The PDK used here is IHP SG13G2 with a modified .lib file: the timing, capacitance and power values were changed, while the .lef, .gds and wire RC files are unchanged. All results below are for the modified .lib, and differ from what the original PDK gives.

**config.mk**
```make
export PLATFORM = ihp-sg13g2
export DESIGN_NAME = div_seq_ctrl
export DESIGN_NICKNAME = d
export VERILOG_FILES = /design/src/rtl/div_seq_ctrl.sv
export SDC_FILE = /design/constraint.sdc
export NUM_CORES = 1
export LEC_CHECK = 0
export BUFFER_PORTS_ARGS = -buffer_cell sg13g2_buf_2
export CAP_MARGIN = 5
export CELL_PAD_IN_SITES_DETAIL_PLACEMENT = 1
export CELL_PAD_IN_SITES_GLOBAL_PLACEMENT = 2
export CORE_MARGIN = 22
export CORE_UTILIZATION = 40
export DETAILED_ROUTE_END_ITERATION = 10
export GPL_TIMING_DRIVEN = 0
export HOLD_SLACK_MARGIN = 0.15
export LIB_FILES = /design/modified/sg13g2_stdcell_typ_1p20V_25C.lib
export PLACE_DENSITY_LB_ADDON = 0.1
export SYNTH_ARGS = -nofsm -noshare
export SYNTH_HDL_FRONTEND = slang
export SYNTH_SLANG_ARGS = --single-unit
```
**constraint.sdc**
```tcl
create_clock -name clk -period 8.2 [get_ports clk]
set_clock_uncertainty 0.2 [all_clocks]
set_input_delay 0.82 -clock clk [delete_from_list [all_inputs] [get_ports clk]]
set_output_delay 0.82 -clock clk [all_outputs]
set_load 0.02 [all_outputs]
```
**src/rtl/div_seq_ctrl.sv**
```systemverilog
// -----------------------------------------------------------------------------
// div_seq_ctrl
//   Sequencer for an iterative radix-2 restoring divider that serves the
//   DIV/DIVU instructions. An accepted start latches the operand magnitudes and
//   the sign flags. The block then runs WIDTH shift/trial-subtract steps, applies
//   the sign fix-up and presents quotient/remainder for one cycle with ready_o.
//   While the operation is accepted or iterating, stall_o holds the front of the
//   pipeline.
//
// Optional feature macro: DIV_ZERO_FAST_EN
//   defined   : a zero divisor goes IDLE -> DONE directly (result one cycle later)
//   undefined : a zero divisor runs the full WIDTH iterations
//
// Ports
//   clk       in   clock, rising edge
//   rst       in   asynchronous active-low reset
//   start_i   in   DIV/DIVU present in execute, operands valid
//   signed_i  in   1 = DIV (two's complement), 0 = DIVU
//   annul_i   in   cancel in-flight / pending division
//   a_i, b_i  in   dividend, divisor
//   stall_o   out  hold F/D/E stages
//   busy_o    out  iterating
//   ready_o   out  one-cycle pulse, hi_o/lo_o carry a new result
//   hi_o      out  remainder
//   lo_o      out  quotient
// -----------------------------------------------------------------------------
module div_seq_ctrl #(
    parameter int WIDTH = 32,
    parameter int CNT_W = 6
) (
    input  logic             clk,
    input  logic             rst,
    input  logic             start_i,
    input  logic             signed_i,
    input  logic             annul_i,
    input  logic [WIDTH-1:0] a_i,
    input  logic [WIDTH-1:0] b_i,
    output logic             stall_o,
    output logic             busy_o,
    output logic             ready_o,
    output logic [WIDTH-1:0] hi_o,
    output logic [WIDTH-1:0] lo_o
);

    typedef enum logic [1:0] {
        ST_IDLE = 2'd0,
        ST_BUSY = 2'd1,
        ST_DONE = 2'd2
    } state_t;

    // Two's complement negate when neg is set, pass-through otherwise.
    function automatic logic [WIDTH-1:0] cond_neg(input logic [WIDTH-1:0] v,
                                                 input logic             neg);
        logic [WIDTH-1:0] r;
        if (neg) begin
            r = ~v + WIDTH'(1);
        end else begin
            r = v;
        end
        return r;
    endfunction

    state_t           state_q, state_d;
    logic [CNT_W-1:0] cnt_q, cnt_d;
    logic [WIDTH-1:0] rem_q, rem_d;
    logic [WIDTH-1:0] quo_q, quo_d;
    logic [WIDTH-1:0] dvs_q, dvs_d;
    logic [WIDTH-1:0] a_raw_q, a_raw_d;
    logic             q_neg_q, q_neg_d;
    logic             r_neg_q, r_neg_d;
    logic             dz_q, dz_d;
    logic             ready_q, ready_d;
    logic [WIDTH-1:0] hi_q, hi_d;
    logic [WIDTH-1:0] lo_q, lo_d;

    logic [WIDTH:0]   shifted_s;
    logic             ge_s;
    logic [WIDTH-1:0] sub_s;
    logic [WIDTH-1:0] step_rem_s;
    logic [WIDTH-1:0] step_quo_s;
    logic             accept_s;

    // Next-state logic: one restoring step per BUSY cycle plus FSM sequencing.
    always_comb begin
        state_d = state_q;
        cnt_d   = cnt_q;
        rem_d   = rem_q;
        quo_d   = quo_q;
        dvs_d   = dvs_q;
        a_raw_d = a_raw_q;
        q_neg_d = q_neg_q;
        r_neg_d = r_neg_q;
        dz_d    = dz_q;
        ready_d = 1'b0;
        hi_d    = hi_q;
        lo_d    = lo_q;

        accept_s = start_i & ~annul_i;

        // Trial subtract. The compare is done WIDTH+1 wide. Because rem < divisor
        // holds throughout, the difference always fits WIDTH bits, so a WIDTH-bit
        // modular subtract is exact when it is used.
        shifted_s  = {rem_q, quo_q[WIDTH-1]};
        ge_s       = (shifted_s >= {1'b0, dvs_q});
        sub_s      = shifted_s[WIDTH-1:0] - dvs_q;
        step_rem_s = ge_s ? sub_s : shifted_s[WIDTH-1:0];
        step_quo_s = {quo_q[WIDTH-2:0], ge_s};

        case (state_q)
            ST_IDLE: begin
                if (accept_s) begin
                    rem_d   = {WIDTH{1'b0}};
                    quo_d   = cond_neg(a_i, signed_i & a_i[WIDTH-1]);
                    dvs_d   = cond_neg(b_i, signed_i & b_i[WIDTH-1]);
                    a_raw_d = a_i;
                    q_neg_d = signed_i & (a_i[WIDTH-1] ^ b_i[WIDTH-1]);
                    r_neg_d = signed_i & a_i[WIDTH-1];
                    dz_d    = (b_i == {WIDTH{1'b0}});
                    cnt_d   = {CNT_W{1'b0}};
`ifdef DIV_ZERO_FAST_EN
                    if (b_i == {WIDTH{1'b0}}) begin
                        state_d = ST_DONE;
                        ready_d = 1'b1;
                        lo_d    = {WIDTH{1'b1}};
                        hi_d    = a_i;
                    end else begin
                        state_d = ST_BUSY;
                    end
`else
                    state_d = ST_BUSY;
`endif
                end else begin
                    state_d = ST_IDLE;
                end
            end
            ST_BUSY: begin
                if (annul_i) begin
                    // Abandon silently; the result registers keep the last value.
                    state_d = ST_IDLE;
                end else begin
                    rem_d = step_rem_s;
                    quo_d = step_quo_s;
                    cnt_d = cnt_q + CNT_W'(1);
                    if (cnt_q == CNT_W'(WIDTH - 1)) begin
                        state_d = ST_DONE;
                        ready_d = 1'b1;
                        if (dz_q) begin
                            // Divide by zero reports the raw dividend, not a magnitude.
                            lo_d = {WIDTH{1'b1}};
                            hi_d = a_raw_q;
                        end else begin
                            lo_d = cond_neg(step_quo_s, q_neg_q);
                            hi_d = cond_neg(step_rem_s, r_neg_q);
                        end
                    end else begin
                        state_d = ST_BUSY;
                    end
                end
            end
            ST_DONE: begin
                // Result is already committed; annul and start are ignored here.
                state_d = ST_IDLE;
            end
            default: begin
                state_d = ST_IDLE;
            end
        endcase
    end

    // State, datapath and output registers.
    always_ff @(posedge clk or negedge rst) begin
        if (!rst) begin
            state_q <= ST_IDLE;
            cnt_q   <= {CNT_W{1'b0}};
            rem_q   <= {WIDTH{1'b0}};
            quo_q   <= {WIDTH{1'b0}};
            dvs_q   <= {WIDTH{1'b0}};
            a_raw_q <= {WIDTH{1'b0}};
            q_neg_q <= 1'b0;
            r_neg_q <= 1'b0;
            dz_q    <= 1'b0;
            ready_q <= 1'b0;
            hi_q    <= {WIDTH{1'b0}};
            lo_q    <= {WIDTH{1'b0}};
        end else begin
            state_q <= state_d;
            cnt_q   <= cnt_d;
            rem_q   <= rem_d;
            quo_q   <= quo_d;
            dvs_q   <= dvs_d;
            a_raw_q <= a_raw_d;
            q_neg_q <= q_neg_d;
            r_neg_q <= r_neg_d;
            dz_q    <= dz_d;
            ready_q <= ready_d;
            hi_q    <= hi_d;
            lo_q    <= lo_d;
        end
    end

    // The stall must rise in the acceptance cycle itself, so it is combinational.
    // It is gated by reset so that all outputs read 0 while reset is asserted.
    assign stall_o = rst & (((state_q == ST_IDLE) & start_i & ~annul_i) |
                            (state_q == ST_BUSY));
    assign busy_o  = (state_q == ST_BUSY);
    assign ready_o = ready_q;
    assign hi_o    = hi_q;
    assign lo_o    = lo_q;

endmodule

```
**ihp-sg13g2_excerpts/config.mk**
```make
# From ihp-sg13g2/config.mk (excerpt)
# A value set with ?= is a default, which the design's own settings replace.
export DONT_USE_CELLS += \
sg13g2_lgcp_1 \
sg13g2_sighold \
sg13g2_slgcp_1 \
sg13g2_dfrbp_2
export IO_PLACER_V ?= Metal2
export IO_PLACER_H ?= Metal3
export CORE_MARGIN ?= 17.5
export PLACE_DENSITY ?= 0.65
export MIN_ROUTING_LAYER    ?= Metal2
export MAX_ROUTING_LAYER    ?= Metal5
```
**ihp-sg13g2_excerpts/tech.lef**
```lef
# From ihp-sg13g2/lef/sg13g2_tech.lef (excerpt)
LAYER Metal2
  TYPE ROUTING ;
  DIRECTION VERTICAL ;
  PITCH 0.48 ;
  WIDTH 0.20 ;
END Metal2
LAYER Metal3
  TYPE ROUTING ;
  DIRECTION HORIZONTAL ;
  PITCH 0.42 ;
  WIDTH 0.20 ;
END Metal3
LAYER Metal4
  TYPE ROUTING ;
  DIRECTION VERTICAL ;
  PITCH 0.48 ;
  WIDTH 0.20 ;
END Metal4
LAYER Metal5
  TYPE ROUTING ;
  DIRECTION HORIZONTAL ;
  PITCH 0.42 ;
  WIDTH 0.20 ;
END Metal5
# From ihp-sg13g2/lef/sg13g2_stdcell.lef (excerpt)
SITE CoreSite
  CLASS CORE ;
  SIZE 0.48 BY 3.78 ;
END CoreSite
```
**ihp-sg13g2_excerpts/setRC.tcl**
```tcl
# From ihp-sg13g2/setRC.tcl (excerpt)
# kohm/um and pF/um, for estimates until the routed wires are extracted.
set_layer_rc -layer Metal2 -resistance 2.53519E-03 -capacitance 1.69121E-04
set_layer_rc -layer Metal3 -resistance 1.54329E-03 -capacitance 1.82832E-04
set_layer_rc -layer Metal4 -resistance 6.31424E-04 -capacitance 1.66454E-04
set_layer_rc -layer Metal5 -resistance 6.84051E-04 -capacitance 8.57431E-05
set_wire_rc -signal -resistance 2.07259E-03 -capacitance 1.73072E-04
set_wire_rc -clock -resistance 2.48603E-03 -capacitance 1.44812E-04
```
**ihp-sg13g2_excerpts/modified/cells.lib**
```liberty
/* modified .lib: these are not the original PDK's values */
/* An excerpt, not the whole library; the values are the modified ones that the flow read. Cells:
   for some kinds of gate, the type with the most total area after synthesis (run 1). It also covers
   part of the worst setup path after layout (run 1). Some of that path's arcs have their delay
   table, with only the index points near the path's slews and loads. Where several tables fit an
   arc's edges, the slowest sets its delay; tables that set no delay on this path are left out.
   Further tables are examples, with their first few index points only. Other cells, attributes and
   tables are omitted. */
/* /design/modified/sg13g2_stdcell_typ_1p20V_25C.lib (modified) */
library (sg13g2_stdcell_typ_1p20V_25C) {
  delay_model : table_lookup;
  capacitive_load_unit (1,pf);
  leakage_power_unit : "1pW";
  time_unit : "1ns";
  voltage_unit : "1V";
  input_threshold_pct_fall : 50;
  input_threshold_pct_rise : 50;
  nom_voltage : 1.2;
  output_threshold_pct_fall : 50;
  output_threshold_pct_rise : 50;
  slew_lower_threshold_pct_fall : 20;
  slew_lower_threshold_pct_rise : 20;
  slew_upper_threshold_pct_fall : 80;
  slew_upper_threshold_pct_rise : 80;
  power_lut_template (POWER_7x7ds1) {
    variable_1 : input_transition_time;
    variable_2 : total_output_net_capacitance;
  }
  lu_table_template (TIMING_DELAY_7x7ds1) {
    variable_1 : input_net_transition;
    variable_2 : total_output_net_capacitance;
  }
  power_lut_template (passive_POWER_7x1ds1) {
    variable_1 : input_transition_time;
  }
  cell (sg13g2_a21oi_1) {
    area : 9.072;
    cell_leakage_power : 244.981;
    pin (Y) {
      direction : "output";
      function : "!((A1*A2)+B1)";
    }
    pin (A1) {
      direction : "input";
      capacitance : 0.00397837;
    }
    pin (A2) {
      direction : "input";
      capacitance : 0.00402533;
    }
    pin (B1) {
      direction : "input";
      capacitance : 0.00379934;
    }
  }
  cell (sg13g2_a221oi_1) {
    area : 14.5152;
    pin (Y) {
      direction : "output";
      function : "!((A1*A2)+(B1*B2)+C1)";
      timing () {
        related_pin : "B2";
        timing_sense : negative_unate;
        timing_type : combinational;
        when : "(A1 * !A2 * B1 * !C1)";
        cell_rise (TIMING_DELAY_7x7ds1) {
          index_1 ("0.0186, 0.0966");
          index_2 ("0.001, 0.0234");
          values ( \
            "0.15027, 0.42966", \
            "0.190774, 0.472626" \
          );
        }
      }
    }
    pin (A1) {
      direction : "input";
      capacitance : 0.00391585;
    }
    pin (A2) {
      direction : "input";
      capacitance : 0.00396326;
    }
    pin (B1) {
      direction : "input";
      capacitance : 0.00386038;
    }
    pin (B2) {
      direction : "input";
      capacitance : 0.00398718;
    }
    pin (C1) {
      direction : "input";
      capacitance : 0.00376979;
    }
  }
  cell (sg13g2_and3_1) {
    area : 12.7008;
    cell_leakage_power : 243.459;
    pin (X) {
      direction : "output";
      function : "(A*B*C)";
      timing () {
        related_pin : "A";
        timing_sense : positive_unate;
        timing_type : combinational;
        cell_rise (TIMING_DELAY_7x7ds1) {
          index_1 ("0.0186, 0.0966, 0.174");
          index_2 ("0.001, 0.0234");
          values ( \
            "0.0881024, 0.162198", \
            "0.119266, 0.193862", \
            "0.141952, 0.218052" \
          );
        }
      }
    }
    pin (A) {
      direction : "input";
      capacitance : 0.00248501;
    }
    pin (B) {
      direction : "input";
      capacitance : 0.00246412;
    }
    pin (C) {
      direction : "input";
      capacitance : 0.00247203;
    }
  }
  cell (sg13g2_buf_1) {
    area : 7.2576;
    cell_leakage_power : 270.277;
    pin (X) {
      direction : "output";
      function : "A";
    }
    pin (A) {
      direction : "input";
      capacitance : 0.00210495;
    }
  }
  cell (sg13g2_buf_8) {
    area : 23.5872;
    pin (X) {
      direction : "output";
      function : "A";
      timing () {
        related_pin : "A";
        timing_sense : positive_unate;
        timing_type : combinational;
        cell_fall (TIMING_DELAY_7x7ds1) {
          index_1 ("0.0186, 0.0966, 0.174");
          index_2 ("0.001, 0.1872, 0.312");
          values ( \
            "0.0901483, 0.183875, 0.234952", \
            "0.143283, 0.23874, 0.289902", \
            "0.17866, 0.277211, 0.328395" \
          );
        }
      }
    }
    pin (A) {
      direction : "input";
      capacitance : 0.00796618;
    }
  }
  cell (sg13g2_dfrbpq_1) {
    area : 48.9888;
    cell_leakage_power : 648.355;
    pin (Q) {
      direction : "output";
      function : "IQ";
      timing () {
        related_pin : "CLK";
        timing_sense : non_unate;
        timing_type : rising_edge;
        cell_fall (TIMING_DELAY_7x7ds1) {
          index_1 ("0.0186, 0.0966");
          index_2 ("0.001, 0.0234");
          values ( \
            "0.151199, 0.204936", \
            "0.188056, 0.241916" \
          );
        }
      }
    }
    pin (CLK) {
      direction : "input";
      capacitance : 0.0026035;
      internal_power () {
        rise_power (passive_POWER_7x1ds1) {
          index_1 ("0.0186, 0.0966");
          values ( \
            "0.0134771, 0.0130058" \
          );
        }
      }
    }
    pin (D) {
      direction : "input";
      capacitance : 0.00133444;
    }
    pin (RESET_B) {
      direction : "input";
      capacitance : 0.00478146;
    }
    ff (IQ,IQN) {
      clear : "RESET_B'";
      clocked_on : "CLK";
      next_state : "D";
    }
  }
  cell (sg13g2_inv_1) {
    area : 5.4432;
    cell_leakage_power : 114.036;
    pin (Y) {
      direction : "output";
      function : "!(A)";
      timing () {
        related_pin : "A";
        timing_sense : negative_unate;
        timing_type : combinational;
        cell_rise (TIMING_DELAY_7x7ds1) {
          index_1 ("0.0186, 0.0966, 0.174");
          index_2 ("0.001, 0.0234");
          values ( \
            "0.0215929, 0.0891417", \
            "0.0418251, 0.133748", \
            "0.0519323, 0.169082" \
          );
        }
      }
    }
    pin (A) {
      direction : "input";
      capacitance : 0.00278143;
    }
  }
  cell (sg13g2_mux2_1) {
    area : 18.144;
    cell_leakage_power : 438.483;
    pin (X) {
      direction : "output";
      function : "(!S*A0)+(S*A1)";
      timing () {
        related_pin : "A0";
        timing_sense : positive_unate;
        timing_type : combinational;
        cell_rise (TIMING_DELAY_7x7ds1) {
          index_1 ("0.0186, 0.0966, 0.174");
          index_2 ("0.001, 0.0234, 0.039");
          values ( \
            "0.10809, 0.204709, 0.265441", \
            "0.156678, 0.253753, 0.314617", \
            "0.189742, 0.288039, 0.349098" \
          );
        }
      }
    }
    pin (A0) {
      direction : "input";
      capacitance : 0.00294738;
    }
    pin (A1) {
      direction : "input";
      capacitance : 0.00305769;
    }
    pin (S) {
      direction : "input";
      capacitance : 0.00535333;
    }
  }
  cell (sg13g2_nand2_1) {
    area : 7.2576;
    cell_leakage_power : 112.931;
    pin (Y) {
      direction : "output";
      function : "!(A*B)";
    }
    pin (A) {
      direction : "input";
      capacitance : 0.00303023;
    }
    pin (B) {
      direction : "input";
      capacitance : 0.00312703;
    }
  }
  cell (sg13g2_nand2_2) {
    area : 10.8864;
    pin (Y) {
      direction : "output";
      function : "!(A*B)";
      timing () {
        related_pin : "B";
        timing_sense : negative_unate;
        timing_type : combinational;
        cell_fall (TIMING_DELAY_7x7ds1) {
          index_1 ("0.0186, 0.0966");
          index_2 ("0.001, 0.0468");
          values ( \
            "0.0298504, 0.118535", \
            "0.0510464, 0.151436" \
          );
        }
      }
    }
    pin (A) {
      direction : "input";
      capacitance : 0.0058712;
    }
    pin (B) {
      direction : "input";
      capacitance : 0.00599879;
    }
  }
  cell (sg13g2_nor2_1) {
    area : 7.2576;
    cell_leakage_power : 111.947;
    pin (Y) {
      direction : "output";
      function : "!(A+B)";
      timing () {
        related_pin : "A";
        timing_sense : negative_unate;
        timing_type : combinational;
        cell_fall (TIMING_DELAY_7x7ds1) {
          index_1 ("0.174, 0.3294, 0.6408");
          index_2 ("0.001, 0.0234");
          values ( \
            "0.061857, 0.14754", \
            "0.0806224, 0.197207", \
            "0.105951, 0.270242" \
          );
        }
      }
    }
    pin (A) {
      direction : "input";
      capacitance : 0.00361841;
    }
    pin (B) {
      direction : "input";
      capacitance : 0.00347368;
    }
  }
  cell (sg13g2_o21ai_1) {
    area : 9.072;
    cell_leakage_power : 327.998;
    pin (Y) {
      direction : "output";
      function : "!((A1+A2)*B1)";
      timing () {
        related_pin : "A1";
        timing_sense : negative_unate;
        timing_type : combinational;
        cell_fall (TIMING_DELAY_7x7ds1) {
          index_1 ("0.174, 0.3294, 0.6408");
          index_2 ("0.001, 0.0234");
          values ( \
            "0.103369, 0.237243", \
            "0.12819, 0.292731", \
            "0.158231, 0.377727" \
          );
        }
      }
      internal_power () {
        related_pin : "B1";
        rise_power (POWER_7x7ds1) {
          index_1 ("0.0186, 0.0966");
          index_2 ("0.001, 0.0234, 0.039");
          values ( \
            "0.00189875, 0.00247455, 0.002466", \
            "0.0017268, 0.00220992, 0.00225361" \
          );
        }
      }
    }
    pin (A1) {
      direction : "input";
      capacitance : 0.00401214;
    }
    pin (A2) {
      direction : "input";
      capacitance : 0.00397531;
    }
    pin (B1) {
      direction : "input";
      capacitance : 0.00381946;
    }
  }
  cell (sg13g2_or2_1) {
    area : 9.072;
    cell_leakage_power : 235.535;
    pin (X) {
      direction : "output";
      function : "(A+B)";
      timing () {
        related_pin : "A";
        timing_sense : positive_unate;
        timing_type : combinational;
        cell_fall (TIMING_DELAY_7x7ds1) {
          index_1 ("0.0966, 0.174, 0.3294");
          index_2 ("0.001, 0.0234, 0.039");
          values ( \
            "0.120867, 0.185682, 0.221382", \
            "0.141169, 0.207651, 0.243624", \
            "0.170612, 0.240476, 0.276988" \
          );
        }
      }
    }
    pin (A) {
      direction : "input";
      capacitance : 0.00254281;
    }
    pin (B) {
      direction : "input";
      capacitance : 0.00236603;
    }
  }
  cell (sg13g2_xnor2_1) {
    area : 14.5152;
    cell_leakage_power : 270.726;
    pin (Y) {
      direction : "output";
      function : "!(A^B)";
      timing () {
        related_pin : "B";
        timing_sense : non_unate;
        timing_type : combinational;
        cell_rise (TIMING_DELAY_7x7ds1) {
          index_1 ("0.0966, 0.174");
          index_2 ("0.0234, 0.039, 0.0648");
          values ( \
            "0.168654, 0.239098, 0.355117", \
            "0.195388, 0.266588, 0.382618" \
          );
        }
      }
      internal_power () {
        related_pin : "B";
        rise_power (POWER_7x7ds1) {
          index_1 ("0.0186, 0.0966, 0.174");
          index_2 ("0.001, 0.0234");
          values ( \
            "0.0112956, 0.0112487", \
            "0.0108168, 0.0110407", \
            "0.0108247, 0.0110605" \
          );
        }
      }
    }
    pin (A) {
      direction : "input";
      capacitance : 0.00646506;
    }
    pin (B) {
      direction : "input";
      capacitance : 0.00585156;
    }
  }
}
```
Results with the modified .lib:
Cells and area after synthesis (run 1), for the excerpt's cell types --
Instances and area:
- dfrbpq_1 | count 203, total area 9944.7 um^2
- o21ai_1 | count 221, total area 2004.9 um^2
- xnor2_1 | count 112, total area 1625.7 um^2
- nand2_1 | count 215, total area 1560.4 um^2
- buf_1 | count 171, total area 1241.0 um^2
- nor2_1 | count 141, total area 1023.3 um^2
- a21oi_1 | count 94, total area 852.8 um^2
- mux2_1 | count 44, total area 798.3 um^2
- inv_1 | count 114, total area 620.5 um^2
- a221oi_1 | count 30, total area 435.5 um^2
- and3_1 | count 21, total area 266.7 um^2
- or2_1 | count 24, total area 217.7 um^2
- buf_8 | count 7, total area 165.1 um^2
- nand2_2 | count 1, total area 10.9 um^2
- types not in the excerpt (22) | count 492, total area 5508.4 um^2
- all cells | count 1890, total area 26276.1 um^2

Slew, load and delay along the final worst setup path (run 1) --
With extracted wires. A load is pins plus wire; the timer also models wire resistance, so a delay can differ from the table's value at that load.
Start of the path: path kind register to register, clock arrival at the launching flip-flop 0.4721 ns
Arcs:
- dfrbpq_1 | timing arc CLK->Q, transitions rise->fall, input wire delay 0.0000 ns, input transition 0.0434 ns, load capacitance 0.0091 pF, cell delay 0.1823 ns, arrival at the output 0.6544 ns
- buf_8 | timing arc A->X, transitions fall->fall, input wire delay 0.0001 ns, input transition 0.0359 ns, load capacitance 0.0080 pF, cell delay 0.1055 ns, arrival at the output 0.7600 ns
- buf_1 | timing arc A->X, transitions fall->fall, input wire delay 0.0001 ns, input transition 0.0276 ns, load capacitance 0.0638 pF, cell delay 0.2877 ns, arrival at the output 1.0477 ns
- nand2b_1 | timing arc B->Y, transitions fall->rise, input wire delay 0.0022 ns, input transition 0.2878 ns, load capacitance 0.0086 pF, cell delay 0.1097 ns, arrival at the output 1.1596 ns
- buf_8 | timing arc A->X, transitions rise->rise, input wire delay 0.0000 ns, input transition 0.0835 ns, load capacitance 0.0308 pF, cell delay 0.1416 ns, arrival at the output 1.3013 ns
- nand2_2 | timing arc B->Y, transitions rise->fall, input wire delay 0.0003 ns, input transition 0.0440 ns, load capacitance 0.0205 pF, cell delay 0.0762 ns, arrival at the output 1.3778 ns
- a221oi_1 | timing arc B2->Y, transitions fall->rise, input wire delay 0.0000 ns, input transition 0.0763 ns, load capacitance 0.0171 pF, cell delay 0.3819 ns, arrival at the output 1.7598 ns
- o21ai_1 | timing arc A1->Y, transitions rise->fall, input wire delay 0.0005 ns, input transition 0.3784 ns, load capacitance 0.0231 pF, cell delay 0.3032 ns, arrival at the output 2.0635 ns
- or2_1 | timing arc A->X, transitions fall->fall, input wire delay 0.0005 ns, input transition 0.2206 ns, load capacitance 0.0053 pF, cell delay 0.1629 ns, arrival at the output 2.2269 ns
- buf_4 | timing arc A->X, transitions fall->fall, input wire delay 0.0001 ns, input transition 0.0370 ns, load capacitance 0.0181 pF, cell delay 0.1189 ns, arrival at the output 2.3458 ns
- a21oi_2 | timing arc B1->Y, transitions fall->rise, input wire delay 0.0001 ns, input transition 0.0408 ns, load capacitance 0.0310 pF, cell delay 0.1946 ns, arrival at the output 2.5406 ns
- a21oi_2 | timing arc A1->Y, transitions rise->fall, input wire delay 0.0004 ns, input transition 0.2112 ns, load capacitance 0.0598 pF, cell delay 0.3569 ns, arrival at the output 2.8979 ns
- a21oi_2 | timing arc A2->Y, transitions fall->rise, input wire delay 0.0022 ns, input transition 0.2914 ns, load capacitance 0.0285 pF, cell delay 0.2999 ns, arrival at the output 3.2000 ns
- buf_4 | timing arc A->X, transitions rise->rise, input wire delay 0.0005 ns, input transition 0.2424 ns, load capacitance 0.0218 pF, cell delay 0.2570 ns, arrival at the output 3.4574 ns
- buf_1 | timing arc A->X, transitions rise->rise, input wire delay 0.0003 ns, input transition 0.0678 ns, load capacitance 0.0598 pF, cell delay 0.3393 ns, arrival at the output 3.7971 ns
- buf_4 | timing arc A->X, transitions rise->rise, input wire delay 0.0004 ns, input transition 0.3543 ns, load capacitance 0.0190 pF, cell delay 0.2971 ns, arrival at the output 4.0945 ns
- buf_1 | timing arc A->X, transitions rise->rise, input wire delay 0.0000 ns, input transition 0.0716 ns, load capacitance 0.0631 pF, cell delay 0.3552 ns, arrival at the output 4.4498 ns
- buf_2 | timing arc A->X, transitions rise->rise, input wire delay 0.0003 ns, input transition 0.3726 ns, load capacitance 0.0408 pF, cell delay 0.3243 ns, arrival at the output 4.7744 ns
- buf_1 | timing arc A->X, transitions rise->rise, input wire delay 0.0005 ns, input transition 0.1417 ns, load capacitance 0.0962 pF, cell delay 0.5199 ns, arrival at the output 5.2948 ns
- nor2_1 | timing arc A->Y, transitions rise->fall, input wire delay 0.0032 ns, input transition 0.5629 ns, load capacitance 0.0067 pF, cell delay 0.1382 ns, arrival at the output 5.4361 ns
- xnor2_1 | timing arc B->Y, transitions fall->rise, input wire delay 0.0001 ns, input transition 0.1031 ns, load capacitance 0.0286 pF, cell delay 0.1941 ns, arrival at the output 5.6302 ns
- o21ai_1 | timing arc A2->Y, transitions rise->fall, input wire delay 0.0009 ns, input transition 0.2019 ns, load capacitance 0.0070 pF, cell delay 0.1290 ns, arrival at the output 5.7601 ns
- xnor2_1 | timing arc B->Y, transitions fall->fall, input wire delay 0.0001 ns, input transition 0.0972 ns, load capacitance 0.0058 pF, cell delay 0.0969 ns, arrival at the output 5.8571 ns
- o21ai_1 | timing arc A2->Y, transitions fall->rise, input wire delay 0.0000 ns, input transition 0.0489 ns, load capacitance 0.0030 pF, cell delay 0.0964 ns, arrival at the output 5.9535 ns
At the end point: data arrival time 5.9536 ns, required time 8.3336 ns, slack 2.3800 ns

Results with the modified .lib:
==> impl.org, run 1 <==
** Clock network
- Clock tree synthesis found a total of 203 sinks.
- Clock Tree Buf Depth :: 3
- Clock tree synthesis inserted a total of 31 buffers.
- Deepest level of the CTS H-tree :: 2
- Buffer type at the clock tree root :: sg13g2_buf_8
- CTS tree :: done
- Clock-pin slew was measured on the worst setup and hold paths at 0.04 ns.
- Insertion delay to the later sink of the worst-skew pair :: 0.48 ns

** Finish
- Fillcell total :: 4615
- Utilization of the core after routing :: 46.9%
- Nets@finish :: 2274
- Antenna Cells :: 0
- Share of post-route cells with drive strength above 1 :: 10.4%
- Final instance count without filler cells :: 2206
- Layout Area Growth over Synthesis :: 15.6%

** STA
- Pins over their fanout limit :: 0
- For the final routed database, the setup TNS stands at 0 ns.
- Normalized max-slew margin :: 74.8%
- On the final layout, the worst hold slack is 0.143 ns.
- Final Cycle Share :: 71.0%
- Max-slew violation count :: 0
- Across all setup checks in the final design, the least slack found is 2.38 ns.
- Max Freq :: 172 MHz
- For the pin with the worst max-slew slack, the measured transition is 0.633 ns.
- Setup repair after global routing left no endpoint under its margin.
- The final number of hold-violating endpoints is 0.
- Count of final setup violators :: 0
- After layout, the minimum clock period comes to 5.82 ns.

** GRT
- Entering global routing, the biggest net connects 9 pins.
- The first global-routing pass estimated 112 mm of wire.
- Number of antenna violations at the first check in global routing :: 0
- Global routing finished with a remaining overflow of 0.
- Across every metal layer, demand over resource in global routing totals 10.8%.
- The number of global-route vias before repair was 14600.

** Synthesis
- Sequential fraction of the synthesis area :: 37.8%
- Averaged over all synthesized cells, the footprint is 13.9 um^2.
- Library cell with the highest instance count after synthesis :: sg13g2_o21ai_1
- Post-Synthesis Net Count :: 1959
- Netlist Area Pre-Place :: 0.0263 mm^2
- Synthesis-stage register bit count :: 203
- Counting every instance in the synthesized netlist gives 1890.
- The top cell type by area accounts for 37.8% of the synthesized area.
- Synthesis instantiated 36 different standard cells from the library.
- Post-synth top area cell :: sg13g2_dfrbpq_1
- Ranked by total cell area, the synthesized netlist is headed by sg13g2_dfrbpq_1 38%, sg13g2_o21ai_1 7.6%, sg13g2_xnor2_1 6.2%, sg13g2_nand2_1 5.9%, sg13g2_buf_1 4.7%.
- For this run, the number of Yosys warnings is 1.
- Sorting the synthesized cells by how often they occur yields 221 x sg13g2_o21ai_1, 215 x sg13g2_nand2_1, 203 x sg13g2_dfrbpq_1.
- Synth Flop Type :: sg13g2_dfrbpq_1

** Critical path
- Traced cell by cell, the critical path runs through buf_8 > buf_1 > nand2b_1 > buf_8 > nand2_2 > a221oi_1 > o21ai_1 > or2_1 > buf_4 > a21oi_2 > a21oi_2 > a21oi_2 > buf_4 > buf_1 > buf_4 > buf_1 > buf_2 > buf_1 > nor2_1 > xnor2_1 > o21ai_1 > xnor2_1 > o21ai_1.
- Along the worst path, the maximum fanout reaches 8.
- CP Launch Type :: flop
- Highest-delay cell along the critical path :: sg13g2_buf_1
- Worst EP required :: 8.33 ns
- Worst Reg2Reg Path Length in Cells :: 23
- Among the stages of the critical path, the cell type that occurs most often is sg13g2_buf_1.
- Arrival time at the worst endpoint :: 5.95 ns
- For this run, the slowest stage of the critical path takes 0.52 ns.
- Sort of element at the end of the critical path :: flop
- Worst setup path category :: reg2reg

** Drt
- The detail route stage leaves a number of antenna-violating nets equal to 0.
- Aggregate routed wire length :: 75.3 mm
- Count of vias placed by the detailed router :: 13600
- Dividing the detail-routed via count by the number of cells gives 6.18.
- Post-detailed-route wirelength per cell :: 34.1 um
- The first routing iteration left 688 violations.
- For this run, the detailed router's first-pass iteration total came to 5.
- After detailed routing, the number of remaining DRC violations is 0.

** Place
- Number of buffers inserted by port buffering :: 116
- The congestion estimate from routability-driven global placement came to 0.520.
- Minimum setup slack after placement :: 2.46 ns
- Count of placed standard cells including taps :: 2128
- The wire-length estimate of the detail-placed layout is 61.8 mm.

** Floorplanning
- From left edge to right edge, the die measures 300 um.
- Area inside the core boundary :: 0.0648 mm^2
- Die Y-Extent :: 300 um
- Number of primary I/O pins :: 136
- The die covers 0.0902 mm^2.
- Across the placement rows, the number of tap cells is 0.
- Initial Utilization :: 40.6%
- Count of standard-cell rows :: 67

** Power
- The internal portion of the total power is 3030 uW.
- Leakage power summed over all cells :: 4.12 uW
- IR analysis of the VDD net gives a maximum drop of 0.00282 V.
- Net switching is 20.5% of the power.
- Clk network pwr share :: 30.0%
- Per report_power, the sequential group accounts for 47.5% of the total.
- Per report_power, the combinational group accounts for 22.5% of the total.
- The analysis attributes to net switching a power of 781 uW.
- For this design the ratio of total power to cell area is 126 mW/mm^2.

** Job
- Across the run, the number of max-cap violations was 0.

** Status
- The run finished with clean final reports.

** Hold path
- Along the worst hold path, the cell count comes to 2.
- In this run the worst hold path is classified as reg2reg.
==> critical path: cells and delay by family, from the launching register on <==
| family | cells | cell delay (ns) |
|---|---|---|
| buffers and inverters | 10 | 2.76 |
| AOI/OAI and AO/OA | 7 | 1.76 |
| and+or+nand+nor | 4 | 0.49 |
| xor gates and xnor gates | 2 | 0.29 |
| DFF | 1 | 0.18 |
==> sequential cells by signal, summed over array words and instances (netlist names) <==
name and flops:
q_neg_q 1, ready_o 1, dz_q 1, lo_o 32, cnt_q 6, hi_o 32, state_q 1, quo_q 32
a_raw_q 32, r_neg_q 1, dvs_q 32, rem_q 32
==> logic make-up after synthesis <==
logic type	share of synthesized area, %
buffers and inverters	10.2
flip-flops	37.8
XOR/XNOR	10.4
multiplexers	3.04
AO/OA/AOI/OAI	15.9
AND/OR/NAND/NOR	22.7
==> power groups by stage <==
stage	Clock (uW)	Sequential, uW	Combinational [uW]
after global placement	0	1850	792
final	1140	1810	859
after CTS	1140	1810	856
after global routing	1180	1820	927
after floorplan	0	1820	635
after detailed placement	0	1830	839
==> final cells by class <==
class	instances	area [um^2]	share of cell area, %
timing repair buffer	282	2660	8.75
buffer	235	2030	6.69
inverter	117	642	2.12
sequential	203	9940	32.7
clock buffer	34	1430	4.72
multi-input combinational	1335	13700	45.0
==> per-layer routing <==
| metal | up-vias | wire, um | global-route usage (%) |
|---|---|---|---|
| Metal1 | 7034 | - | - |
| Metal2 | 6432 | 38000 | 24.9 |
| Metal3 | 163 | 36200 | 19.0 |
| Metal4 | 4 | 1110 | 0 |
| Metal5 | - | 24 | 0 |
==> timing repair <==
action / CTS / global route
endpoints found under the hold margin: 44 / 0
endpoints found under the setup margin: 0 / 0
setup buffers: 0 / 0
gates resized for setup: 0 / 0
hold buffers: 44 / 0
==> metrics by stage <==
stage	cell area [um^2]	power (uW)
6_report	30400	3810
5_1_grt	30400	3930
3_3_place_gp	27300	2640
4_1_cts	30400	3810
3_5_place_dp	28200	2670
2_1_floorplan	26300	2460
==> worst paths after layout <==
| path | from | endpoint | slack [ns] |
|---|---|---|---|
| max in group asynchronous | rst | dvs_q[28]$_DFFE_PN0P_ | 6.11 |
| setup / recovery | rem_q[8]$_DFFE_PN0P_ | hi_o[23]$_DFFE_PN0P_ | 2.38 |
| hold / removal | lo_o[8]$_DFFE_PN0P_ | lo_o[8]$_DFFE_PN0P_ | 0.14 |
| setup reg to reg | rem_q[8]$_DFFE_PN0P_ | hi_o[23]$_DFFE_PN0P_ | 2.38 |
| hold reg to reg | lo_o[8]$_DFFE_PN0P_ | lo_o[8]$_DFFE_PN0P_ | 0.14 |
| min in group asynchronous | rst | rem_q[7]$_DFFE_PN0P_ | 0.69 |
==> placed cells by master, fill, tap and decap left out <==
cell type             count
sg13g2_a221oi_1          30
sg13g2_nand2b_2           1
sg13g2_nand2_2            1
sg13g2_buf_1            293
sg13g2_and3_1            21
sg13g2_nor3_1            35
sg13g2_or3_1             17
sg13g2_nor2_1           141
sg13g2_a22oi_1           50
sg13g2_nand3b_1          17
sg13g2_and4_1             9
sg13g2_a21o_2             2
sg13g2_buf_16            29
sg13g2_nand2b_1          61
sg13g2_nand3_1           41
sg13g2_nor3_2             2
sg13g2_buf_4             20
sg13g2_nand4_1           22
sg13g2_mux2_1            44
sg13g2_nor2b_1           23
sg13g2_inv_1            114
sg13g2_a21oi_1           94
sg13g2_nor4_1            21
sg13g2_xor2_1            76
sg13g2_xnor2_1          112
sg13g2_nor4_2             2
sg13g2_o21ai_1          221
sg13g2_inv_2              3
sg13g2_or2_1             24
sg13g2_a21o_1            20
sg13g2_buf_8             12
sg13g2_nand2_1          215
sg13g2_a21oi_2            4
sg13g2_and2_1            22
sg13g2_dlygate4sd3_1     44
sg13g2_buf_2            153
sg13g2_or4_1              7
sg13g2_dfrbpq_1         203
(Power assumes the default switching activity.)
==> run 2: changes to the inputs <==
--- a/config.mk
+++ b/config.mk
@@ -10,7 +10,7 @@
 export CELL_PAD_IN_SITES_DETAIL_PLACEMENT = 1
 export CELL_PAD_IN_SITES_GLOBAL_PLACEMENT = 2
 export CORE_MARGIN = 22
-export CORE_UTILIZATION = 40
+export CORE_UTILIZATION = 39
 export DETAILED_ROUTE_END_ITERATION = 10
 export GPL_TIMING_DRIVEN = 0
 export HOLD_SLACK_MARGIN = 0.15
==> constraint.sdc (replaced) <==
create_clock -name clk -period 5.6 [get_ports clk]
set_clock_uncertainty 0.2 [all_clocks]
set_input_delay 0.56 -clock clk [delete_from_list [all_inputs] [get_ports clk]]
set_output_delay 0.56 -clock clk [all_outputs]
set_load 0.02 [all_outputs]
Results with the modified .lib:
==> run 2 against run 1 <==
Against the previous run: setup slack worse by 2.0 ns; maximum frequency grew 11%; die area rose by 2.2%; via count grew 1.4%; register-to-register slack got worse by 2.0 ns; global-route usage fell by 0.24 points; routed wire length rose by 0.33%; sequential power grew 46%; sequential share of layout area shrank 0.60 points; clock power grew 46%; combinational power up 49%; sequential cell count unchanged; critical path type unchanged; largest power group unchanged.
==> impl.org, run 2 (same netlist as run 1, synthesis figures left out) <==
** Status
- Result of the run :: finished clean

** Finish
- Area taken by flip-flops and latches :: 0.00994 mm^2
- Most common cell after layout, fill and taps aside :: sg13g2_buf_1
- The number of antenna diodes in the final layout is 0.
- The library cells used most frequently in the layout, excluding fill and tap cells, are 291 x sg13g2_buf_1, 221 x sg13g2_o21ai_1, 215 x sg13g2_nand2_1, 203 x sg13g2_dfrbpq_1, 158 x sg13g2_buf_2.
- Multi-input gate area :: 0.0137 mm^2
- Share of post-route cells with drive strength above 1 :: 10.6%
- After filler insertion, the fill cell instance count of the layout stands at 4726.
- Nets@finish :: 2309
- Layout Area Growth over Synthesis :: 17.7%
- Final instance count without filler cells :: 2241
- Utilization of the core after routing :: 46.4%

** Critical path
- Sort of element at the end of the critical path :: flop
- Arrival time at the worst endpoint :: 5.40 ns
- Worst EP required :: 5.75 ns
- In this run the worst path has a maximum fanout of 8.
- The critical path in this run is classified as reg2reg.
- CP Launch Type :: flop

** Power
- After layout, the design draws a total of 5600 uW.
- Power per cell area :: 181 mW/mm^2
- Worst ir drop on vdd :: 0.00476 V
- Leakage power summed over all cells :: 4.29 uW

** Clock network
- Buffers inserted during clock tree synthesis total 31.
- Insertion delay to the later sink of the worst-skew pair :: 0.48 ns
- Clock Tree Buf Depth :: 3
- TritonCTS built the clock tree.
- After clock tree synthesis, the clock-pin slew on the worst setup and hold paths is 0.04 ns.
- For this design, the sink count on the clock tree is 203.
- CTS placed an instance of sg13g2_buf_8 at the clock tree root.
- Deepest level of the CTS H-tree :: 2

** STA
- For the finished layout, the period the worst path requires is 5.25 ns.
- Normalized max-slew margin :: 74.9%
- Pins over their fanout limit :: 0
- The tightest hold path in the finished design has a slack of 0.144 ns.
- Tightest Pin Transition :: 0.629 ns
- Max Freq :: 190 MHz
- Count of final setup violators :: 0
- Final Cycle Share :: 93.8%
- Setup repair after global routing missed its margin :: false
- The final number of hold-violating endpoints is 0.
- For the final routed database, the setup TNS stands at 0 ns.
- Max-slew violation count :: 0

** GRT
- Number of antenna violations at the first check in global routing :: 0
- In the global route stage, overall resource usage came out at 10.6%.
- Entering global routing, the biggest net connects 9 pins.
- Global routing finished with a remaining overflow of 0.
- The number of global-route vias before repair is 14800.
- Wire length of the first global-routing pass :: 113 mm

** Drt
- After the first detailed-routing iteration, the DRC count stood at 675.
- The final layout contains routed wiring with a total length of 75.6 mm.
- Count of vias placed by the detailed router :: 13800
- Antenna violation net count after detailed routing :: 0
- Post-detailed-route wirelength per cell :: 33.7 um
- Via density :: 6.17
- Number of iterations in the first detailed-routing pass :: 5
- DRC :: 0

** Job
- # Max-Cap Violations :: 0

** Place
- The wire-length estimate of the detail-placed layout is 62.1 mm.
- At the end of routability-driven placement, the weighted congestion stood at 0.520.
- Number of buffers inserted by port buffering :: 116
- Counting tap cells, the placed design contains a total of 2129 instances.

** Floorplanning
- Area inside the core boundary :: 0.0666 mm^2
- Count of standard-cell rows :: 68
- For this configuration, the core starts out at a cell density of 39.4%.
- In this run the vertical extent of the chip is 304 um.
- Tap insertion was completed with 0 tapcells.
- Total Die Area :: 0.0922 mm^2
- Die boundary width :: 304 um
- 136 I/O pins were placed.

** Hold path
- The worst hold path belongs to the class reg2reg.
[run 2: cell types whose count changed in the layout (fill, tap and decap cells not counted), sizes merged]
cell / before / now
dlygate4sd3: 44 / 75
buf: 507 / 511
[run 2: repair_timing]
item                                    4_1_cts  5_1_grt
setup buffers                                 0        3
gates resized for setup                       4        5
endpoints found under the setup margin       16       22
hold endpoints to repair                     67        5
pin swaps                                     1        2
hold buffers                                 70        5
[run 2: power by group]
group | internal, uW | switching, uW | total [uW]
logic | 634 | 644 | 1280
registers | 2610 | 41.1 | 2650
clock network | 1210 | 457 | 1670
[run 2: through the flow]
step                worst slack [ns]  instance area, um^2
global placement               0.892                27300
detailed placement            -0.205                28200
CTS                           0.0676                30800
finish                         0.348                30900
global route                 0.00137                30900
floorplan                       1.99                26300
[run 2: area by class of cell]
type	count	share of cell area (%)
Buffer	235	6.57
Clock buffer	34	4.63
Inverter	117	2.08
Multi-Input combinational cell	1335	44.2
Sequential cell	203	32.1
Timing Repair Buffer	317	10.4
[run 2: layer usage]
layer / routed length, um / track usage (%) / vias up
Metal3: 36300 / 18.4 / 171
Metal5: 8 / 0 / -
Metal1: - / - / 7117
Metal4: 1270 / 0.0231 / 2
Metal2: 38000 / 24.5 / 6533
[run 2: path summary, 6_finish.rpt]
kind                                           start                    to  slack (ns)  cells after the start
worst max register to register  rem_q[8]$_DFFE_PN0P_  hi_o[30]$_DFFE_PN0P_        0.35                     24
worst max-delay path            rem_q[8]$_DFFE_PN0P_  hi_o[30]$_DFFE_PN0P_        0.35                     24
worst min-delay path             lo_o[8]$_DFFE_PN0P_   lo_o[8]$_DFFE_PN0P_        0.14                      2
worst min register to register   lo_o[8]$_DFFE_PN0P_   lo_o[8]$_DFFE_PN0P_        0.14                      2
max in group asynchronous                        rst   hi_o[0]$_DFFE_PN0P_        3.26                      7
min in group asynchronous                        rst  lo_o[28]$_DFFE_PN0P_        0.68                      3
[run 2: worst max-delay path: stages (launching register included)]
cell and delay [ns]:
sg13g2_dfrbpq_1 0.19, sg13g2_buf_8 0.10, sg13g2_buf_1 0.32, sg13g2_xnor2_1 0.16, sg13g2_nand4_1 0.22, sg13g2_or3_1 0.21
sg13g2_a21oi_2 0.15, sg13g2_or3_1 0.17, sg13g2_buf_4 0.19, sg13g2_a21oi_2 0.20, sg13g2_a21o_1 0.24, sg13g2_buf_2 0.21
sg13g2_o21ai_1 0.14, sg13g2_buf_4 0.22, sg13g2_buf_2 0.30, sg13g2_o21ai_1 0.11, sg13g2_a221oi_1 0.31, sg13g2_and4_1 0.24
sg13g2_buf_8 0.12, sg13g2_buf_1 0.27, sg13g2_nand3_1 0.12, sg13g2_buf_4 0.15, sg13g2_nor3_2 0.21, sg13g2_mux2_1 0.30
sg13g2_nand4_1 0.05
==> run 3: changes to the inputs <==
==> constraint.sdc (replaced) <==
create_clock -name clk -period 5.1 [get_ports clk]
set_clock_uncertainty 0.2 [all_clocks]
set_input_delay 0.51 -clock clk [delete_from_list [all_inputs] [get_ports clk]]
set_output_delay 0.51 -clock clk [all_outputs]
set_load 0.02 [all_outputs]
Results with the modified .lib:
==> run 3 against run 2 <==
Against the previous run: sequential cell count did not move; combinational power rose by 11%; setup slack got worse by 0.034 ns; register-to-register slack got worse by 0.03 ns; critical path type is now in2reg; highest routed layer is now Metal4.
==> impl.org, run 3 (same netlist as run 1, synthesis figures left out) <==
** Clock network
- Clock-pin slew was measured on the worst setup and hold paths at 0.04 ns.
- Total CTS buffers :: 31
- The tree is rooted in a sg13g2_buf_8.
- TritonCTS built the clock tree.
- Number of clock sinks seen by CTS :: 203
- Clock Tree Buf Depth :: 3
- The H-tree was split into 2 levels.
- The clock reaches the later pin of the worst-skew pair after 0.48 ns.

** Place
- Hpwl dp :: 62.1 mm
- Prior to clock tree synthesis, the placed netlist has a worst setup slack of -0.705 ns.
- The number of placed instances, taps included, is 2129.
- Placer's final routability congestion estimate :: 0.520
- Port buffering added 116 buffers.

** Power
- Pint :: 4910 uW
- Combinational logic burns 23.1% of the power.
- Power comes to 6180 uW.
- Flop pwr share :: 47.1%
- For this design the ratio of total power to cell area is 198 mW/mm^2.
- The worst-case IR drop observed on VDD is 0.00524 V.
- Leakage power summed over all cells :: 4.27 uW
- Of the total power, the share spent switching nets is 20.4%.
- Summed over all nets, the switching power comes to 1260 uW.
- The share of total power dissipated in the clock network is 29.8%.

** Finish
- Leaving out fill and tap cells, the most frequent cells in the layout are 290 x sg13g2_buf_1, 221 x sg13g2_o21ai_1, 215 x sg13g2_nand2_1, 203 x sg13g2_dfrbpq_1, 161 x sg13g2_buf_2.
- Antenna Cells :: 0
- Most common cell after layout, fill and taps aside :: sg13g2_buf_1
- Fillcell total :: 4720
- The area growth from synthesis to layout is 19.0%.
- In the final layout, the share of cells above drive strength 1 is 10.7%.
- Nets@finish :: 2329
- Excluding fillers, the count of instances in the completed layout stands at 2261.

** GRT
- Entering global routing, the biggest net connects 9 pins.
- For this run, the total global-route usage over all layers was measured as 10.7%.
- Number of global-route vias before repair :: 14900
- The number of antenna violations at the first check in global routing came to 0.
- Wire length of the first global-routing pass :: 114 mm
- Total overflow reported by the global router :: 0

** STA
- Setup ws final :: 0.315 ns
- Pins over their fanout limit :: 0
- Final hold vios :: 0
- Of the available clock period, the critical path in the final layout requires 93.8%.
- Worst hold slack :: 0.146 ns
- Count of final setup violators :: 0
- The worst path in the final design needs a cycle of 4.79 ns, including I/O delays and setup.
- Max Freq :: 209 MHz
- Tightest Pin Transition :: 0.640 ns
- Setup repair after global routing could not meet its margin everywhere.
- Normalized max-slew margin :: 74.5%
- Max-slew violation count :: 0

** Floorplanning
- Die Y-Extent :: 304 um
- The initial utilization of the core area, before any placement, comes to 39.4%.
- 136 I/O pins were placed.
- Num tapcells :: 0
- Die boundary width :: 304 um
- Count of standard-cell rows :: 68
- Area inside the core boundary :: 0.0666 mm^2
- Total Die Area :: 0.0922 mm^2

** Hold path
- Endpoint of the worst hold path :: lo_o[17]$_DFFE_PN0P_
- Startpoint of the tightest hold check path :: lo_o[17]$_DFFE_PN0P_
- The tightest min-delay check is of the reg2reg type.
- Counting instances, the worst hold path has a depth of 2.

** Critical path
- By startpoint and endpoint, the worst setup path is classified as in2reg.
- The worst setup path is launched from a primary input.
- Peak fanout along the critical path :: 5
- Worst EP required :: 5.25 ns
- Reg2Reg Capture Point :: hi_o[23]$_DFFE_PN0P_
- Worst Reg2Reg Path Length in Cells :: 23
- Sort of element at the end of the critical path :: flop
- The worst register-to-register path begins at dvs_q[11]$_DFFE_PN0P_.
- At the worst endpoint, the arrival time is 4.94 ns.
- Across all register-to-register paths, the minimum setup slack is 0.32 ns.

** Job
- Across the run, the number of max-cap violations was 0.

** Drt
- Number of iterations in the first detailed-routing pass :: 5
- First-iteration detailed-routing DRC count :: 644
- DRC :: 0
- Post-detailed-route wirelength per cell :: 33.7 um
- Count of vias placed by the detailed router :: 13900
- Antenna violation net count after detailed routing :: 0
- After detailed routing, the total wire length is 76.3 mm.
- In the routed layout, each cell is associated on average with a via count of 6.14.

** Status
- The run finished with clean final reports.
==> run 3: power by group through the flow <==
stage	logic (uW)	clock network, uW	registers (uW)
6_report	1420	1840	2910
5_1_grt	1540	1900	2920
4_1_cts	1420	1840	2910
3_5_place_dp	1350	0	2940
3_3_place_gp	1280	0	2970
2_1_floorplan	1020	0	2930
==> run 3: critical path, stage by stage <==
cell                  delay (ns)
sg13g2_dlygate4sd3_1        0.51
sg13g2_buf_2                0.13
sg13g2_or3_1                0.15
sg13g2_buf_1                0.17
sg13g2_nor4_1               0.27
sg13g2_and4_1               0.22
sg13g2_buf_1                0.15
sg13g2_and4_1               0.20
sg13g2_buf_1                0.15
sg13g2_nand3b_1             0.19
sg13g2_nor4_1               0.33
sg13g2_nand3_1              0.20
sg13g2_nor3_1               0.17
sg13g2_nand2b_1             0.10
sg13g2_nor2_1               0.16
sg13g2_nand3b_1             0.19
sg13g2_nor3_1               0.23
sg13g2_nor2_1               0.08
sg13g2_xnor2_1              0.15
sg13g2_o21ai_1              0.09
sg13g2_dlygate4sd3_1        0.59
==> run 3: area by class of cell <==
cell class              instances  area, um^2  share of cell area [%]
plain buffers                 235        2040                    6.52
clock buffers                  34        1430                    4.59
inverters                     117         642                    2.05
multi-input cells            1335       13700                    43.7
flip-flops and latches        203        9940                    31.8
repair buffers                337        3530                    11.3
==> run 3: per-stage QoR <==
step	TNS [ns]	utilization (%)	cell area, um^2
after floorplan	0	-	26300
after global placement	0	41.0	27300
after detailed placement	-12.60	42.4	28200
after CTS	0	46.7	31100
after global routing	-0.0307	46.9	31300
final	0	46.9	31300
==> run 3: timing repair <==
action,in CTS,in global routing
gates resized for setup,11,9
setup endpoints to repair,29,28
pin swaps,2,6
hold buffers,86,4
hold endpoints to repair,83,4
setup buffers,2,6
==> run 3: worst max-delay path by stage <==
stage,start,to,slack (ns)
global placement,rst,stall_o,0.49
floorplan,rem_q[4]$_DFFE_PN0P_,hi_o[30]$_DFFE_PN0P_,1.49
CTS,rem_q[4]$_DFFE_PN0P_,hi_o[30]$_DFFE_PN0P_,0.006
finish,b_i[2],dvs_q[30]$_DFFE_PN0P_,0.31
global route,dvs_q[11]$_DFFE_PN0P_,hi_o[23]$_DFFE_PN0P_,-0.03
detailed placement,rem_q[8]$_DFFE_PN0P_,hi_o[23]$_DFFE_PN0P_,-0.70
==> run 3: metal layers <==
layer / wire, um / part of all wire (%) / up-vias / GRT usage (%)
Metal1: - / - / 7156 / -
Metal2: 38900 / 51 / 6577 / 24.8
Metal3: 36300 / 48 / 152 / 18.4
Metal4: 978 / 1.3 / 0 / 0.0231
Metal5: 0 / 0 / - / 0
